## src/rtl/rim_pkg.sv

```systemverilog
// Shared types and helpers for the rat-in-maze solver.
package rim_pkg;

  typedef enum logic [2:0] {
    S_IDLE,
    S_LOAD,
    S_SOLVE,
    S_OUTPUT,
    S_FAIL
  } state_e;

  // Grid coordinate, wide enough for the largest legal grid (16 x 16).
  typedef struct packed {
    logic [3:0] row;
    logic [3:0] col;
  } coord_t;

  // Width of a row/column index for an n x n grid, never less than one bit.
  function automatic int CW(input int n);
    return (n < 3) ? 1 : $clog2(n);
  endfunction

  // Number of cells on any down/right path from corner to corner.
  function automatic int PATH_LEN(input int n);
    return 2 * n - 1;
  endfunction

endpackage

```

## src/rtl/rim_branch_stack.sv

```systemverilog
// LIFO of branch points {row, col, k} used by the depth-first search.
module rim_branch_stack #(
  parameter int DEPTH = 14,
  parameter int EW    = 10
) (
  input  logic          clk,
  input  logic          rst_n,
  input  logic          clr_i,
  input  logic          push_i,
  input  logic          pop_i,
  input  logic [EW-1:0] push_data_i,
  output logic [EW-1:0] top_o,
  output logic          empty_o
);

  localparam int PW = $clog2(DEPTH + 1);

  logic [PW-1:0] ptr_q;
  logic [EW-1:0] mem_q [0:(1<<PW)-1];

  // Stack pointer: cleared per frame, grows on push, shrinks on pop.
  always_ff @(posedge clk or negedge rst_n) begin
    if (!rst_n) begin
      ptr_q <= '0;
    end else if (clr_i) begin
      ptr_q <= '0;
    end else if (push_i && (ptr_q != PW'(DEPTH))) begin
      ptr_q <= ptr_q + PW'(1);
    end else if (pop_i && (ptr_q != '0)) begin
      ptr_q <= ptr_q - PW'(1);
    end
  end

  // Entry storage; contents above the pointer are don't-care.
  always_ff @(posedge clk) begin
    if (push_i && !clr_i && (ptr_q != PW'(DEPTH))) begin
      mem_q[ptr_q] <= push_data_i;
    end
  end

  assign top_o   = mem_q[ptr_q - PW'(1)];
  assign empty_o = (ptr_q == '0);

endmodule

```

## src/rtl/rim_solver_p.sv

```systemverilog
// Rat-in-maze solver for an N x N grid: load rows, depth-first search with
// down/right moves, then stream the path or a no-path beat.
// Optional macro RIM_SOLVE_CNT_EN adds solve_cnt_o (cycles spent in SOLVE).
module rim_solver_p
  import rim_pkg::*;
#(
  parameter int N        = 8,
  parameter int DIR_PRIO = 0
) (
  input  logic               clk,
  input  logic               rst_n,
  input  logic               in_valid_i,
  input  logic [N-1:0]       maze_i,
  output logic               busy_o,
  output logic               out_valid_o,
  output logic [CW(N)-1:0]   out_row_o,
  output logic [CW(N)-1:0]   out_col_o,
  output logic               out_last_o,
`ifdef RIM_SOLVE_CNT_EN
  output logic [15:0]        solve_cnt_o,
`endif
  output logic               no_path_o
);

  localparam int RCW  = CW(N);
  localparam int PLEN = PATH_LEN(N);
  localparam int KW   = $clog2(PLEN);
  localparam int EW   = 2 * RCW + KW;
  localparam logic [RCW-1:0] LASTRC = RCW'(N - 1);
  localparam logic [KW-1:0]  LASTK  = KW'(PLEN - 1);

  state_e          state_q, state_d;
  logic [N-1:0]    map_q [N];
  coord_t          path_q [PLEN];
  logic [RCW-1:0]  r_q, c_q, rowCnt_q, rowP1, colP1;
  logic [KW-1:0]   k_q, outIdx_q;
  logic            startChk_q;
  logic            curOpen, canDown, canRight, goDown, goRight;
  logic            stkPush, stkPop, recordCell, frameStart;
  logic [EW-1:0]   stkTop;
  logic            stkEmpty;
  logic [RCW-1:0]  popR, popC;
  logic [KW-1:0]   popK;

  assign rowP1      = r_q + RCW'(1);
  assign colP1      = c_q + RCW'(1);
  assign frameStart = (state_q == S_IDLE) && in_valid_i;
  assign {popR, popC, popK} = stkTop;

  rim_branch_stack #(
    .DEPTH (2 * N - 2),
    .EW    (EW)
  ) u_stack (
    .clk         (clk),
    .rst_n       (rst_n),
    .clr_i       (frameStart),
    .push_i      (stkPush),
    .pop_i       (stkPop),
    .push_data_i ({r_q, c_q, k_q}),
    .top_o       (stkTop),
    .empty_o     (stkEmpty)
  );

  // State register.
  always_ff @(posedge clk or negedge rst_n) begin
    if (!rst_n) state_q <= S_IDLE;
    else        state_q <= state_d;
  end

  // Next state, search move selection and result outputs.
  always_comb begin
    state_d     = state_q;
    curOpen     = map_q[r_q][c_q];
    canDown     = (r_q != LASTRC) && map_q[rowP1][c_q];
    canRight    = (c_q != LASTRC) && map_q[r_q][colP1];
    goDown      = 1'b0;
    goRight     = 1'b0;
    stkPush     = 1'b0;
    stkPop      = 1'b0;
    recordCell  = 1'b0;
    busy_o      = (state_q != S_IDLE);
    out_valid_o = 1'b0;
    out_last_o  = 1'b0;
    no_path_o   = 1'b0;
    out_row_o   = '0;
    out_col_o   = '0;
    case (state_q)
      S_IDLE: begin
        if (in_valid_i) state_d = (N == 1) ? S_SOLVE : S_LOAD;
      end
      S_LOAD: begin
        if (!in_valid_i)               state_d = S_IDLE;
        else if (rowCnt_q == LASTRC)   state_d = S_SOLVE;
      end
      S_SOLVE: begin
        if (startChk_q && !curOpen) begin
          state_d = S_FAIL;
        end else begin
          recordCell = 1'b1;
          if ((r_q == LASTRC) && (c_q == LASTRC)) begin
            state_d = S_OUTPUT;
          end else if (canDown && canRight) begin
            stkPush = 1'b1;
            if (DIR_PRIO == 0) goRight = 1'b1;
            else               goDown  = 1'b1;
          end else if (canRight) begin
            goRight = 1'b1;
          end else if (canDown) begin
            goDown = 1'b1;
          end else if (!stkEmpty) begin
            stkPop = 1'b1;
          end else begin
            state_d = S_FAIL;
          end
        end
      end
      S_OUTPUT: begin
        out_valid_o = 1'b1;
        out_row_o   = RCW'(path_q[outIdx_q].row);
        out_col_o   = RCW'(path_q[outIdx_q].col);
        out_last_o  = (outIdx_q == LASTK);
        if (outIdx_q == LASTK) state_d = S_IDLE;
      end
      S_FAIL: begin
        out_valid_o = 1'b1;
        out_last_o  = 1'b1;
        no_path_o   = 1'b1;
        state_d     = S_IDLE;
      end
      default: state_d = S_IDLE;
    endcase
  end

  // Maze map, search position, recorded path and output beat index.
  always_ff @(posedge clk or negedge rst_n) begin
    if (!rst_n) begin
      for (int i = 0; i < N; i++) map_q[i] <= '0;
      for (int i = 0; i < PLEN; i++) path_q[i] <= '0;
      r_q        <= '0;
      c_q        <= '0;
      k_q        <= '0;
      rowCnt_q   <= '0;
      outIdx_q   <= '0;
      startChk_q <= 1'b0;
    end else begin
      case (state_q)
        S_IDLE: begin
          if (in_valid_i) begin
            map_q[0]   <= maze_i;
            rowCnt_q   <= RCW'(1);
            r_q        <= '0;
            c_q        <= '0;
            k_q        <= '0;
            startChk_q <= 1'b1;
          end
        end
        S_LOAD: begin
          if (in_valid_i) begin
            map_q[rowCnt_q] <= maze_i;
            rowCnt_q        <= rowCnt_q + RCW'(1);
          end
        end
        S_SOLVE: begin
          startChk_q <= 1'b0;
          if (recordCell) begin
            path_q[k_q]       <= '{row: 4'(r_q), col: 4'(c_q)};
            map_q[r_q][c_q]   <= 1'b0;
          end
          if (goDown) begin
            r_q <= rowP1;
            k_q <= k_q + KW'(1);
          end else if (goRight) begin
            c_q <= colP1;
            k_q <= k_q + KW'(1);
          end else if (stkPop) begin
            r_q <= popR;
            c_q <= popC;
            k_q <= popK;
          end
          outIdx_q <= '0;
        end
        S_OUTPUT: begin
          outIdx_q <= outIdx_q + KW'(1);
        end
        default: begin
        end
      endcase
    end
  end

`ifdef RIM_SOLVE_CNT_EN
  logic [15:0] runCnt_q, solveCnt_q;

  // Count SOLVE cycles and publish the total when the search finishes.
  always_ff @(posedge clk or negedge rst_n) begin
    if (!rst_n) begin
      runCnt_q   <= '0;
      solveCnt_q <= '0;
    end else if (frameStart) begin
      runCnt_q   <= '0;
      solveCnt_q <= '0;
    end else if (state_q == S_SOLVE) begin
      runCnt_q <= runCnt_q + 16'd1;
      if (state_d != S_SOLVE) solveCnt_q <= runCnt_q + 16'd1;
    end
  end

  assign solve_cnt_o = solveCnt_q;
`endif

endmodule

```

## config.mk

```make
export PLATFORM = ihp-sg13g2
export DESIGN_NAME = rim_solver_p
export DESIGN_NICKNAME = d
export VERILOG_FILES = /design/src/rtl/rim_pkg.sv /design/src/rtl/rim_branch_stack.sv /design/src/rtl/rim_solver_p.sv
export SDC_FILE = /design/constraint.sdc
export NUM_CORES = 1
export LEC_CHECK = 0
export BUFFER_PORTS_ARGS = -buffer_cell sg13g2_buf_2
export CORE_ASPECT_RATIO = 0.5
export CORE_MARGIN = 20
export CORE_UTILIZATION = 45
export CTS_CLUSTER_SIZE = 8
export DETAILED_ROUTE_END_ITERATION = 10
export GPL_TIMING_DRIVEN = 0
export PLACE_DENSITY = 0.71
export REMOVE_ABC_BUFFERS = 1
export SYNTH_ARGS = -nofsm -noshare
export SYNTH_HDL_FRONTEND = slang
export SYNTH_HIERARCHICAL = 1
export SYNTH_SLANG_ARGS = --single-unit
```

## constraint.sdc

```tcl
create_clock -name clk -period 5.5 [get_ports clk]
set_input_delay 1.1 -clock clk [delete_from_list [all_inputs] [get_ports clk]]
set_output_delay 1.1 -clock clk [all_outputs]
set_load 0.01 [all_outputs]
```

## ihp-sg13g2_excerpts/config.mk

```make
# Some lines of ihp-sg13g2/config.mk
# The design's config.mk overrides what is set with ?=.
export DONT_USE_CELLS += \
sg13g2_lgcp_1 \
sg13g2_sighold \
sg13g2_slgcp_1 \
sg13g2_dfrbp_2
export IO_PLACER_V ?= Metal2
export IO_PLACER_H ?= Metal3
export MIN_ROUTING_LAYER    ?= Metal2
export MAX_ROUTING_LAYER    ?= Metal5
```

## ihp-sg13g2_excerpts/tech.lef

```lef
# Some lines of ihp-sg13g2/lef/sg13g2_tech.lef
LAYER Metal2
  TYPE ROUTING ;
  DIRECTION VERTICAL ;
  PITCH 0.48 ;
  WIDTH 0.20 ;
END Metal2
LAYER Metal3
  TYPE ROUTING ;
  DIRECTION HORIZONTAL ;
  PITCH 0.42 ;
  WIDTH 0.20 ;
END Metal3
LAYER Metal4
  TYPE ROUTING ;
  DIRECTION VERTICAL ;
  PITCH 0.48 ;
  WIDTH 0.20 ;
END Metal4
LAYER Metal5
  TYPE ROUTING ;
  DIRECTION HORIZONTAL ;
  PITCH 0.42 ;
  WIDTH 0.20 ;
END Metal5
# Some lines of ihp-sg13g2/lef/sg13g2_stdcell.lef
SITE CoreSite
  CLASS CORE ;
  SIZE 0.48 BY 3.78 ;
END CoreSite
```

## ihp-sg13g2_excerpts/setRC.tcl

```tcl
# Some lines of ihp-sg13g2/setRC.tcl
# Resistance in kohm and capacitance in pF, per um of wire. Final timing uses extracted values instead.
set_layer_rc -layer Metal2 -resistance 2.53519E-03 -capacitance 1.69121E-04
set_layer_rc -layer Metal3 -resistance 1.54329E-03 -capacitance 1.82832E-04
set_layer_rc -layer Metal4 -resistance 6.31424E-04 -capacitance 1.66454E-04
set_layer_rc -layer Metal5 -resistance 6.84051E-04 -capacitance 8.57431E-05
set_wire_rc -signal -resistance 2.07259E-03 -capacitance 1.73072E-04
set_wire_rc -clock -resistance 2.48603E-03 -capacitance 1.44812E-04
```

## ihp-sg13g2_excerpts/cells.lib

```liberty
/* Excerpt of the cell library that the flow read, with its values unchanged. It holds, for a
   selection of cell families, the type with the most instances after synthesis of run 1. It also
   covers part of the worst setup path after layout of run 1. Some of that path's arcs have their
   delay table, in full. Where several tables fit an arc's edges, the slowest sets its delay; tables
   that set no delay on this path are left out. Other cells, attributes and tables are omitted. */
/* ihp-sg13g2/lib/sg13g2_stdcell_typ_1p20V_25C.lib */
library (sg13g2_stdcell_typ_1p20V_25C) {
  delay_model : table_lookup;
  capacitive_load_unit (1,pf);
  leakage_power_unit : "1pW";
  time_unit : "1ns";
  voltage_unit : "1V";
  nom_temperature : 25;
  nom_voltage : 1.2;
  operating_conditions (sg13g2_stdcell_typ_1p20V_25C) {
    process : 1;
    temperature : 25;
    voltage : 1.2;
  }
  lu_table_template (TIMING_DELAY_7x7ds1) {
    variable_1 : input_net_transition;
    variable_2 : total_output_net_capacitance;
  }
  cell (sg13g2_a21oi_1) {
    area : 9.072;
    cell_leakage_power : 114.477;
    pin (Y) {
      direction : "output";
      function : "!((A1*A2)+B1)";
    }
    pin (A1) {
      direction : "input";
      capacitance : 0.00301392;
    }
    pin (A2) {
      direction : "input";
      capacitance : 0.00304949;
    }
    pin (B1) {
      direction : "input";
      capacitance : 0.00287829;
    }
  }
  cell (sg13g2_a221oi_1) {
    area : 14.5152;
    pin (Y) {
      direction : "output";
      function : "!((A1*A2)+(B1*B2)+C1)";
      timing () {
        related_pin : "A2";
        timing_sense : negative_unate;
        timing_type : combinational;
        when : "(A1 * B1 * !B2 * !C1)";
        cell_rise (TIMING_DELAY_7x7ds1) {
          index_1 ("0.0186, 0.0966, 0.174, 0.3294, 0.6408, 1.263, 2.5074");
          index_2 ("0.001, 0.0234, 0.039, 0.0648, 0.108, 0.18, 0.3");
          values ( \
            "0.118621, 0.318279, 0.455509, 0.682144, 1.06126, 1.69295, 2.74547", \
            "0.148888, 0.349803, 0.48724, 0.714417, 1.09371, 1.72585, 2.77782", \
            "0.16945, 0.373222, 0.510878, 0.738071, 1.11769, 1.74922, 2.80309", \
            "0.200227, 0.415539, 0.554807, 0.782205, 1.16219, 1.79458, 2.84683", \
            "0.241427, 0.486626, 0.633852, 0.867223, 1.24912, 1.88153, 2.93511", \
            "0.2868, 0.592015, 0.759565, 1.01333, 1.41199, 2.05194, 3.10514", \
            "0.339234, 0.742133, 0.949066, 1.24206, 1.68704, 2.36914, 3.44898" \
          );
        }
      }
    }
    pin (A1) {
      direction : "input";
      capacitance : 0.00296655;
    }
    pin (A2) {
      direction : "input";
      capacitance : 0.00300247;
    }
    pin (B1) {
      direction : "input";
      capacitance : 0.00292453;
    }
    pin (B2) {
      direction : "input";
      capacitance : 0.00302059;
    }
    pin (C1) {
      direction : "input";
      capacitance : 0.0028559;
    }
  }
  cell (sg13g2_dfrbpq_1) {
    area : 48.9888;
    cell_leakage_power : 510.516;
    pin (Q) {
      direction : "output";
      function : "IQ";
      timing () {
        related_pin : "CLK";
        timing_sense : non_unate;
        timing_type : rising_edge;
        cell_rise (TIMING_DELAY_7x7ds1) {
          index_1 ("0.0186, 0.0966, 0.174, 0.3294, 0.6408, 1.263, 2.5074");
          index_2 ("0.001, 0.0234, 0.039, 0.0648, 0.108, 0.18, 0.3");
          values ( \
            "0.156312, 0.221556, 0.264872, 0.336742, 0.456284, 0.655461, 0.98727", \
            "0.193883, 0.259702, 0.303134, 0.374646, 0.494267, 0.693571, 1.02603", \
            "0.219552, 0.28525, 0.328671, 0.400172, 0.519756, 0.718981, 1.05283", \
            "0.258003, 0.323679, 0.367198, 0.438686, 0.558207, 0.75734, 1.0894", \
            "0.313349, 0.378983, 0.422406, 0.494019, 0.613563, 0.812697, 1.14462", \
            "0.389671, 0.455303, 0.498808, 0.570266, 0.689911, 0.889149, 1.22102", \
            "0.492522, 0.55849, 0.601935, 0.673454, 0.793027, 0.992345, 1.32417" \
          );
        }
      }
    }
    pin (CLK) {
      direction : "input";
      capacitance : 0.00276968;
    }
    pin (D) {
      direction : "input";
      capacitance : 0.00141962;
    }
    pin (RESET_B) {
      direction : "input";
      capacitance : 0.00508666;
    }
    ff (IQ,IQN) {
      clear : "RESET_B'";
      clocked_on : "CLK";
      next_state : "D";
    }
  }
  cell (sg13g2_mux2_1) {
    area : 18.144;
    cell_leakage_power : 246.339;
    pin (X) {
      direction : "output";
      function : "(!S*A0)+(S*A1)";
    }
    pin (A0) {
      direction : "input";
      capacitance : 0.00278055;
    }
    pin (A1) {
      direction : "input";
      capacitance : 0.00288461;
    }
    pin (S) {
      direction : "input";
      capacitance : 0.00505031;
    }
  }
  cell (sg13g2_nand2_1) {
    area : 7.2576;
    cell_leakage_power : 81.2456;
    pin (Y) {
      direction : "output";
      function : "!(A*B)";
    }
    pin (A) {
      direction : "input";
      capacitance : 0.00288593;
    }
    pin (B) {
      direction : "input";
      capacitance : 0.00297812;
    }
  }
  cell (sg13g2_nor2b_2) {
    area : 12.7008;
    pin (Y) {
      direction : "output";
      function : "!(A+!B_N)";
      timing () {
        related_pin : "B_N";
        timing_sense : positive_unate;
        timing_type : combinational;
        cell_rise (TIMING_DELAY_7x7ds1) {
          index_1 ("0.0186, 0.0966, 0.174, 0.3294, 0.6408, 1.263, 2.5074");
          index_2 ("0.001, 0.0468, 0.078, 0.1296, 0.216, 0.36, 0.6");
          values ( \
            "0.0785573, 0.213982, 0.30378, 0.452294, 0.700361, 1.11411, 1.80351", \
            "0.116584, 0.252127, 0.34221, 0.490906, 0.739416, 1.15316, 1.84362", \
            "0.14183, 0.278166, 0.368214, 0.51686, 0.765546, 1.17908, 1.86885", \
            "0.178896, 0.316831, 0.406917, 0.555457, 0.803968, 1.21797, 1.90772", \
            "0.230183, 0.372619, 0.462722, 0.611102, 0.859727, 1.27363, 1.96328", \
            "0.299348, 0.451771, 0.541562, 0.690273, 0.938432, 1.35275, 2.04218", \
            "0.39223, 0.563752, 0.653312, 0.801278, 1.05065, 1.46385, 2.15312" \
          );
        }
      }
    }
    pin (A) {
      direction : "input";
      capacitance : 0.00567165;
    }
    pin (B_N) {
      direction : "input";
      capacitance : 0.00268047;
    }
  }
  cell (sg13g2_o21ai_1) {
    area : 9.072;
    cell_leakage_power : 126.64;
    pin (Y) {
      direction : "output";
      function : "!((A1+A2)*B1)";
    }
    pin (A1) {
      direction : "input";
      capacitance : 0.00337155;
    }
    pin (A2) {
      direction : "input";
      capacitance : 0.0033406;
    }
    pin (B1) {
      direction : "input";
      capacitance : 0.00320963;
    }
  }
}
```

## Cells and area after synthesis of run 1, for the excerpt's cell types

Instances and area:

| cell type | count | total area (sq um) |
|---|---|---|
| dfrbpq_1 | 329 | 16117.3 |
| mux2_1 | 272 | 4935.2 |
| o21ai_1 | 169 | 1533.2 |
| a21oi_1 | 96 | 870.9 |
| nand2_1 | 92 | 667.7 |
| a221oi_1 | 34 | 493.5 |
| nor2b_2 | 3 | 38.1 |
| other types (30) | 591 | 7598.1 |
| all cells | 1586 | 32254.0 |

## Cell delays on the worst setup path of the routed design of run 1

With extracted wires. A load is pins plus wire; the timer also models wire resistance, so a delay can differ from the table's value at that load.

- Path type: register -> register
- Clock arrival at the launching flip-flop: 0.2752 ns

Arcs:

| cell type | pins | edge in and out | wire delay to the input (ns) | input transition (ns) | fanout | output load (pF) | cell delay (ns) |
|---|---|---|---|---|---|---|---|
| dfrbpq_1 | CLK -> Q | rise -> rise | 0.0000 | 0.0256 | 1 | 0.0049 | 0.1711 |
| buf_1 | A -> X | rise -> rise | 0.0000 | 0.0311 | 4 | 0.0286 | 0.1351 |
| buf_1 | A -> X | rise -> rise | 0.0002 | 0.1226 | 4 | 0.0310 | 0.1773 |
| buf_1 | A -> X | rise -> rise | 0.0003 | 0.1323 | 8 | 0.0648 | 0.2728 |
| inv_2 | A -> Y | rise -> fall | 0.0002 | 0.2678 | 2 | 0.0256 | 0.1202 |
| buf_1 | A -> X | fall -> fall | 0.0000 | 0.0932 | 8 | 0.0534 | 0.2073 |
| buf_1 | A -> X | fall -> fall | 0.0004 | 0.1696 | 8 | 0.0487 | 0.2178 |
| buf_1 | A -> X | fall -> fall | 0.0004 | 0.1561 | 8 | 0.0527 | 0.2234 |
| mux4_1 | S1 -> X | fall -> rise | 0.0014 | 0.1681 | 2 | 0.0124 | 0.1880 |
| nor3_1 | A -> Y | rise -> fall | 0.0002 | 0.0719 | 1 | 0.0196 | 0.1001 |
| a221oi_1 | A2 -> Y | fall -> rise | 0.0005 | 0.1119 | 1 | 0.0091 | 0.2256 |
| a21o_1 | B1 -> X | rise -> rise | 0.0001 | 0.1774 | 5 | 0.0274 | 0.1899 |
| nand2_1 | B -> Y | rise -> fall | 0.0004 | 0.1198 | 3 | 0.0155 | 0.1353 |
| buf_1 | A -> X | fall -> fall | 0.0002 | 0.1164 | 8 | 0.0344 | 0.1719 |
| nor3_1 | B -> Y | fall -> rise | 0.0007 | 0.1126 | 7 | 0.0409 | 0.4572 |
| nor2b_2 | B_N -> Y | rise -> rise | 0.0011 | 0.5281 | 5 | 0.0206 | 0.2718 |
| nand3_1 | C -> Y | rise -> fall | 0.0002 | 0.1229 | 4 | 0.0248 | 0.2409 |
| nor2_1 | B -> Y | fall -> rise | 0.0002 | 0.2402 | 3 | 0.0345 | 0.3290 |
| buf_1 | A -> X | rise -> rise | 0.0006 | 0.3134 | 8 | 0.0654 | 0.3155 |
| mux2_1 | S -> X | rise -> fall | 0.0019 | 0.2707 | 1 | 0.0053 | 0.2250 |

- Data arrival time: 4.6594 ns
- Required time: 5.6511 ns
- Path slack: 0.9917 ns

==> results of run 1 <==
==> through the flow <==
| stage | util [%] | power [mW] | TNS [ns] | setup slack [ns] |
|---|---|---|---|---|
| 3_5_place_dp | 47.6 | 5.18 | 0 | 1.15 |
| 3_3_place_gp | 45.3 | 5.13 | -62.52 | -0.653 |
| 2_1_floorplan | - | 4.70 | 0 | 1.40 |
| 4_1_cts | 51.3 | 7.45 | 0 | 1.11 |
| 5_1_grt | 51.3 | 7.70 | 0 | 0.773 |
| 6_report | 51.3 | 7.49 | 0 | 0.992 |
==> power by group <==
group | total (mW) | internal (mW) | switching, mW
combinational | 1.48 | 0.588 | 0.895
clock | 2.28 | 1.53 | 0.750
sequential | 3.72 | 3.59 | 0.135
==> metal layers <==
metal   up-vias  routed length (um)
Metal4       30                4760
Metal2     6411               33200
Metal5        -                 275
Metal3      636               32500
Metal1     6474                   -
==> synthesized netlist by cell type (all sizes together) <==
cell type / number
a21o: 18
a21oi: 97
a221oi: 34
a22oi: 16
and2: 27
and3: 8
and4: 7
buf: 158
dfrbpq: 329
inv: 35
mux2: 272
mux4: 60
nand2: 92
nand2b: 30
nand3: 31
nand3b: 8
nand4: 10
nor2: 82
nor2b: 28
nor3: 33
nor4: 24
o21ai: 169
or2: 12
or3: 5
tiehi: 1
==> worst paths after layout <==
kind                            from                  end  cells after the start
setup / recovery              r_q[0]  u_stack/mem_q[3][3]                     19
hold / removal             map_q[46]            map_q[46]                      2
setup reg to reg              r_q[0]  u_stack/mem_q[3][3]                     19
hold reg to reg            map_q[46]            map_q[46]                      2
max in group asynchronous      rst_n          path_q[113]                      5
min in group asynchronous      rst_n            map_q[41]                      2
==> registers in the layout (all words and copies together) (netlist names) <==
| register | flops |
|---|---|
| k_q | 4 |
| path_q | 90 |
| outIdx_q | 4 |
| state_q | 3 |
| c_q | 3 |
| startChk_q | 1 |
| map_q | 64 |
| r_q | 3 |
| rowCnt_q | 3 |
| u_stack/ptr_q | 4 |
| u_stack/mem_q | 150 |
==> layout make-up <==
type	instances	area [um^2]	area share, %
sequential	329	16100	44.8
multi-input combinational	1063	14200	39.4
clock buffer	58	2630	7.31
timing repair buffer	236	1750	4.86
tie	150	1090	3.03
inverter	35	203	0.565
clock inverter	1	5.44	0.0151
==> cells by family after synthesis <==
logic type	share of synthesized area [%]
AND/OR/NAND/NOR	11.3
AO/OA/AOI/OAI	10.3
multiplexers	22.4
flip-flops	50.0
buffers and inverters	6.05
other	0.0225
==> worst max-delay path: cells and delay by family, from the launching register on <==
kind / cells / cell delay (ns)
compound gates: 2 / 0.42
buf+inv: 9 / 1.85
flops: 1 / 0.17
mux: 2 / 0.41
simple gates: 6 / 1.54
==> metrics.csv, run 1 <==
stage,metric,value,unit
run_status,status,completed,
clocking,hold_buffers,0,
route,drt_iter0_drc,829,
global_routing,globalRouteTotalUtil,9.48,%
worst_setup_path,cp_slowest_cell,nor3_1,
worst_setup_path,required,5.65,ns
power,ir_drop,2.38,mV
timing,rsz0062_at_grt,false,
clocking,cts_tree,built,
worst_setup_path,worstPathCellList,buf_1 > buf_1 > buf_1 > inv_2 > buf_1 > buf_1 > buf_1 > mux4_1 > nor3_1 > a221oi_1 > a21o_1 > nand2_1 > buf_1 > nor3_1 > nor2b_2 > nand3_1 > nor2_1 > buf_1 > mux2_1,
route,num_vias,13600,
route,wire_per_inst,37.8,um
timing,max_freq,222,MHz
synth,syn_inst,1586,
global_routing,metal4_usage,0.615,%
timing,hold_violations,0,
power,power_density,208,nW/um^2
synth,syn_area,32300,um^2
final_layout,layout_common_cells,"329 x dfrbpq_1, 272 x mux2_1, 216 x buf_1",
floorplanning,die_w,419,um
synth,synth_seq_area_share,50.0,%
route,drc,0,
final_layout,antenna_cells,0,
timing,fin_worst_skew,0.00801,ns
placed_design,place.gp.congestion,0.487,
global_routing,grt_pass1_vias,13800,
floorplanning,die_y,229,um
timing,drv_fanout,0,
worst_setup_path,setup.worst_path.class,reg2reg,
clocking,cts_resized,0,
timing,setup_viol,0,
worst_setup_path,cp.arrival,4.66,ns
global_routing,antenna_found_initial,0,
synth,yosysTopAreaCell,dfrbpq_1,
power,total_leakage_power,2370,nW
route,wirelength,70700,um
timing,hold_slack,0.289,ns
timing,worst_pin_slew,1.03,ns
timing,maxSlewHeadroom,58.9,%
route,avgViaCountPerCell,7.24,
clocking,clock_latency,0.28,ns
global_routing,busiest_layer,Metal2,
timing,finalCritPeriodShare,82.0,%
floorplanning,initial_core_util,46.0,%
synth,synth_seq_cells,329,
worst_setup_path,cp-end-kind,flop,
worst_setup_path,crit_fanout,8,
floorplanning,dieArea,96000,um^2
clocking,post-cts-setup-buffers,0,
timing,drv_slew,0,
floorplanning,rows,49,
route,ant_nets,0,
timing,finalCriticalPeriod,4.51,ns
worst_setup_path,critPathLaunchType,flop,
synth,synth_area_leaders,"dfrbpq_1 50%, mux2_1 15%, mux4_1 7.1%",
global_routing,gr-total-overflow,0,
clocking,clkSinkCount,329,
final_layout,drive_above_1_share,5.93,%
clocking,numCtsBuffers,51,
floorplanning,ios,21,
synth,synth_warnings,5,
job,maxCapViolCount,0,
clocking,clkTransAtPathRegs,0.03,ns
final_layout,design_area,36000,um^2
synth,syn_area_per_cell,20.3,um^2
floorplanning,taps,0,
worst_setup_path,max_stage_delay,0.46,ns
placed_design,dp_cells,1813,
clocking,cts_buffer_depth,3,
floorplanning,core-area,70100,um^2
global_routing,grt_pass1_wl,105000,um
placed_design,hpwl,52700,um
final_layout,final_nets,1877,
clocking,clock-root-buffer,buf_16,
worst_setup_path,path_common_cell,buf_1,
worst_hold_path,min_path_type,reg2reg,
placed_design,place_area,33300,um^2
synth,ys_types,37,
clocking,h-tree-depth,3,
global_routing,use_metal2,22.4,%
final_layout,final_cell_count_no_fill,1872,
final_layout,layout_commonest_cell,dfrbpq_1,
global_routing,grt_use_metal3,15.6,%
global_routing,grt_max_degree,9,
final_layout,area_growth,11.5,%
route,first_pass_iters,5,
synth,synth_top_area_share,50.0,%
placed_design,port_buffers,20,
worst_setup_path,reg2reg_slack,0.99,ns
final_layout,nFillCells,3688,
Power figures use the tool's default switching activity.
==> inputs of run 2 (changes only) <==
Settings changed: PLACE_DENSITY 0.71 to 0.74.
Clock period 5.5 ns to 4.04 ns, I/O delays scaled along.
==> run 2 against run 1 <==
- sequential power up 36%
- non-clock buffer count up 2
- total power up 36%
- register-to-register slack worse by 0.73 ns
- cell area up 0.25%
- wire length down 0.58%
- sequential cell count unchanged
==> metrics.csv, run 2 (synthesized netlist as in run 1, its figures left out) <==
stage,metric,value,unit,change
final_layout,drive_above_1_share,7.26,%,+1.3 points
placed_design,preCtsSetupSlack,-0.240,ns,-1.39 ns
clocking,h-tree-depth,3,,unchanged
clocking,clkSinkCount,329,,unchanged
timing,setup_viol,0,,unchanged
floorplanning,initial_core_util,46.0,%,unchanged
power,total_leakage_power,2370,nW,+0.12%
power,internal_power,7.77,mW,+36%
timing,maxSlewHeadroom,53.5,%,-5.5 points
timing,hold_slack,0.293,ns,+0.00346 ns
route,ant_nets,0,,unchanged
floorplanning,die_w,419,um,unchanged
final_layout,final_cell_count_no_fill,1874,,+0.11%
worst_setup_path,cp.arrival,3.92,ns,-0.74 ns
final_layout,nFillCells,3652,,-0.98%
power,swShare,23.8,%,about the same
power,power.switching,2.42,mW,+36%
timing,finalCriticalPeriod,3.77,ns,-0.734 ns
clocking,clkTransAtPathRegs,0.03,ns,about the same
final_layout,final_nets,1879,,+0.11%
route,top_layer_used,Metal5,,
clocking,numCtsBuffers,51,,unchanged
final_layout,largest_reg_flops,150,,unchanged
route,first_pass_iters,5,,unchanged
final_layout,area_growth,11.8,%,
timing,drv_slew,0,,unchanged
placed_design,place_area,33300,um^2,about the same
placed_design,port_buffers,20,,unchanged
route,wl_metal4,5700,um,+20%
route,wl_metal3,31500,um,-3.2%
final_layout,reg_top3,"u_stack/mem_q: 150 flops, path_q: 90 flops, map_q: 64 flops",,
timing,hold_violations,0,,unchanged
floorplanning,rows,49,,unchanged
worst_setup_path,required,4.19,ns,-1.46 ns
floorplanning,taps,0,,unchanged
route,drc,0,,unchanged
timing,fin_worst_skew,0.0140,ns,+0.00596 ns
global_routing,grt_pass1_vias,13900,,+0.48%
final_layout,layout_commonest_cell,dfrbpq_1,,
timing,worst_pin_slew,1.17,ns,+0.137 ns
timing,finalCritPeriodShare,93.4,%,+11 points
clocking,cts_tree,built,,
global_routing,gr-total-overflow,0,,unchanged
timing,fin_tns_setup,0,ns,unchanged
placed_design,hpwl,52100,um,-1.2%
placed_design,place.gp.congestion,0.487,,about the same
route,avgViaCountPerCell,7.35,,+1.6%
worst_setup_path,cp-end-kind,flop,,
worst_setup_path,critPathLaunchType,flop,,
power,seqPwrFrac,49.7,%,about the same
final_layout,design_area,36100,um^2,+0.25%
floorplanning,core-area,70100,um^2,unchanged
clocking,cts_buffer_depth,3,,unchanged
route,drt_iter0_drc,1170,,+41%
global_routing,grt_pass1_wl,105000,um,-0.67%
power,clkPwrFrac,30.4,%,about the same
global_routing,grt_max_degree,9,,unchanged
final_layout,regMostFlops,u_stack/mem_q,,
timing,drv_fanout,0,,unchanged
run_status,status,completed,,
route,wire_per_inst,37.5,um,-0.69%
global_routing,globalRouteTotalUtil,9.37,%,-0.11 points
worst_setup_path,setup.worst_path.class,reg2reg,,
route,wirelength,70300,um,-0.58%
route,routedLengthmetal2,32300,um,-2.6%
clocking,clock-root-buffer,buf_16,,
worst_setup_path,crit_fanout,8,,unchanged
floorplanning,die_y,229,um,unchanged
floorplanning,dieArea,96000,um^2,unchanged
timing,rsz0062_at_grt,false,,
timing,postLayoutSetupSlackWorst,0.266,ns,-0.726 ns
job,maxCapViolCount,0,,unchanged
route,num_vias,13800,,+1.7%
placed_design,dp_cells,1810,,-0.17%
power,power.total,10.2,mW,+36%
global_routing,antenna_found_initial,0,,unchanged
power,ir_drop,3.65,mV,+53%
floorplanning,ios,21,,unchanged
final_layout,fin_util,51.5,%,+0.13 points
clocking,clock_latency,0.28,ns,about the same
worst_hold_path,min_path_type,reg2reg,,
timing,max_freq,265,MHz,+19%
power,share_comb_of_total_power,19.9,%,about the same
final_layout,layout_common_cells,"329 x dfrbpq_1, 272 x mux2_1, 202 x buf_1",,
power,power_density,283,nW/um^2,+36%
final_layout,antenna_cells,0,,unchanged
run 2: power groups by stage:
stage	combinational, mW	clock [mW]	sequential (mW)
global placement	1.59	0	5.38
floorplan	1.19	0	5.21
detailed placement	1.95	0	5.10
global route	2.17	3.21	5.09
CTS	1.97	3.09	5.06
finish	2.03	3.09	5.07
run 2: final timing paths:
check	start	to	slack [ns]	cells past startpoint
setup reg to reg	r_q[1]	u_stack/mem_q[10][2]	0.27	18
max in group asynchronous	rst_n	map_q[13]	2.10	6
setup / recovery	r_q[1]	u_stack/mem_q[10][2]	0.27	18
hold reg to reg	map_q[46]	map_q[46]	0.29	2
min in group asynchronous	rst_n	path_q[8]	0.93	2
hold / removal	map_q[46]	map_q[46]	0.29	2
run 2: cell type report:
type / instances / area (um^2) / share of cell area, %
sequential: 329 / 16100 / 44.7
multi-input combinational: 1063 / 14200 / 39.4
clock buffer: 58 / 2630 / 7.29
timing repair buffer: 238 / 1800 / 5.00
tie: 150 / 1090 / 3.02
inverter: 35 / 203 / 0.563
clock inverter: 1 / 5.44 / 0.0151
run 2: per-layer routing:
layer / global-route usage [%] / vias to the layer above
Metal5: 0.263 / -
Metal4: 0.825 / 75
Metal3: 15.1 / 807
Metal2: 22.1 / 6408
Metal1: - / 6488
run 2: timing repair:
item                                    4_1_cts  5_1_grt
endpoints found under the setup margin      107      136
gates resized for setup                       6       17
setup buffers                                 0        5
pin swaps                                     0        1
hold buffers                                  0        0
run 2: worst max-delay path: stages, from the launching register on:
cell and delay [ns]:
dfrbpq_1 0.23, buf_1 0.17, buf_1 0.21, buf_1 0.22, buf_1 0.21, nor2b_2 0.25, a22oi_1 0.12, o21ai_1 0.26
a221oi_1 0.22, nand3_1 0.16, nand3_1 0.17, buf_1 0.20, nor3_2 0.18, nor2b_2 0.20, nand3_1 0.16, buf_4 0.13
nor2_2 0.13, buf_2 0.21, mux2_1 0.20
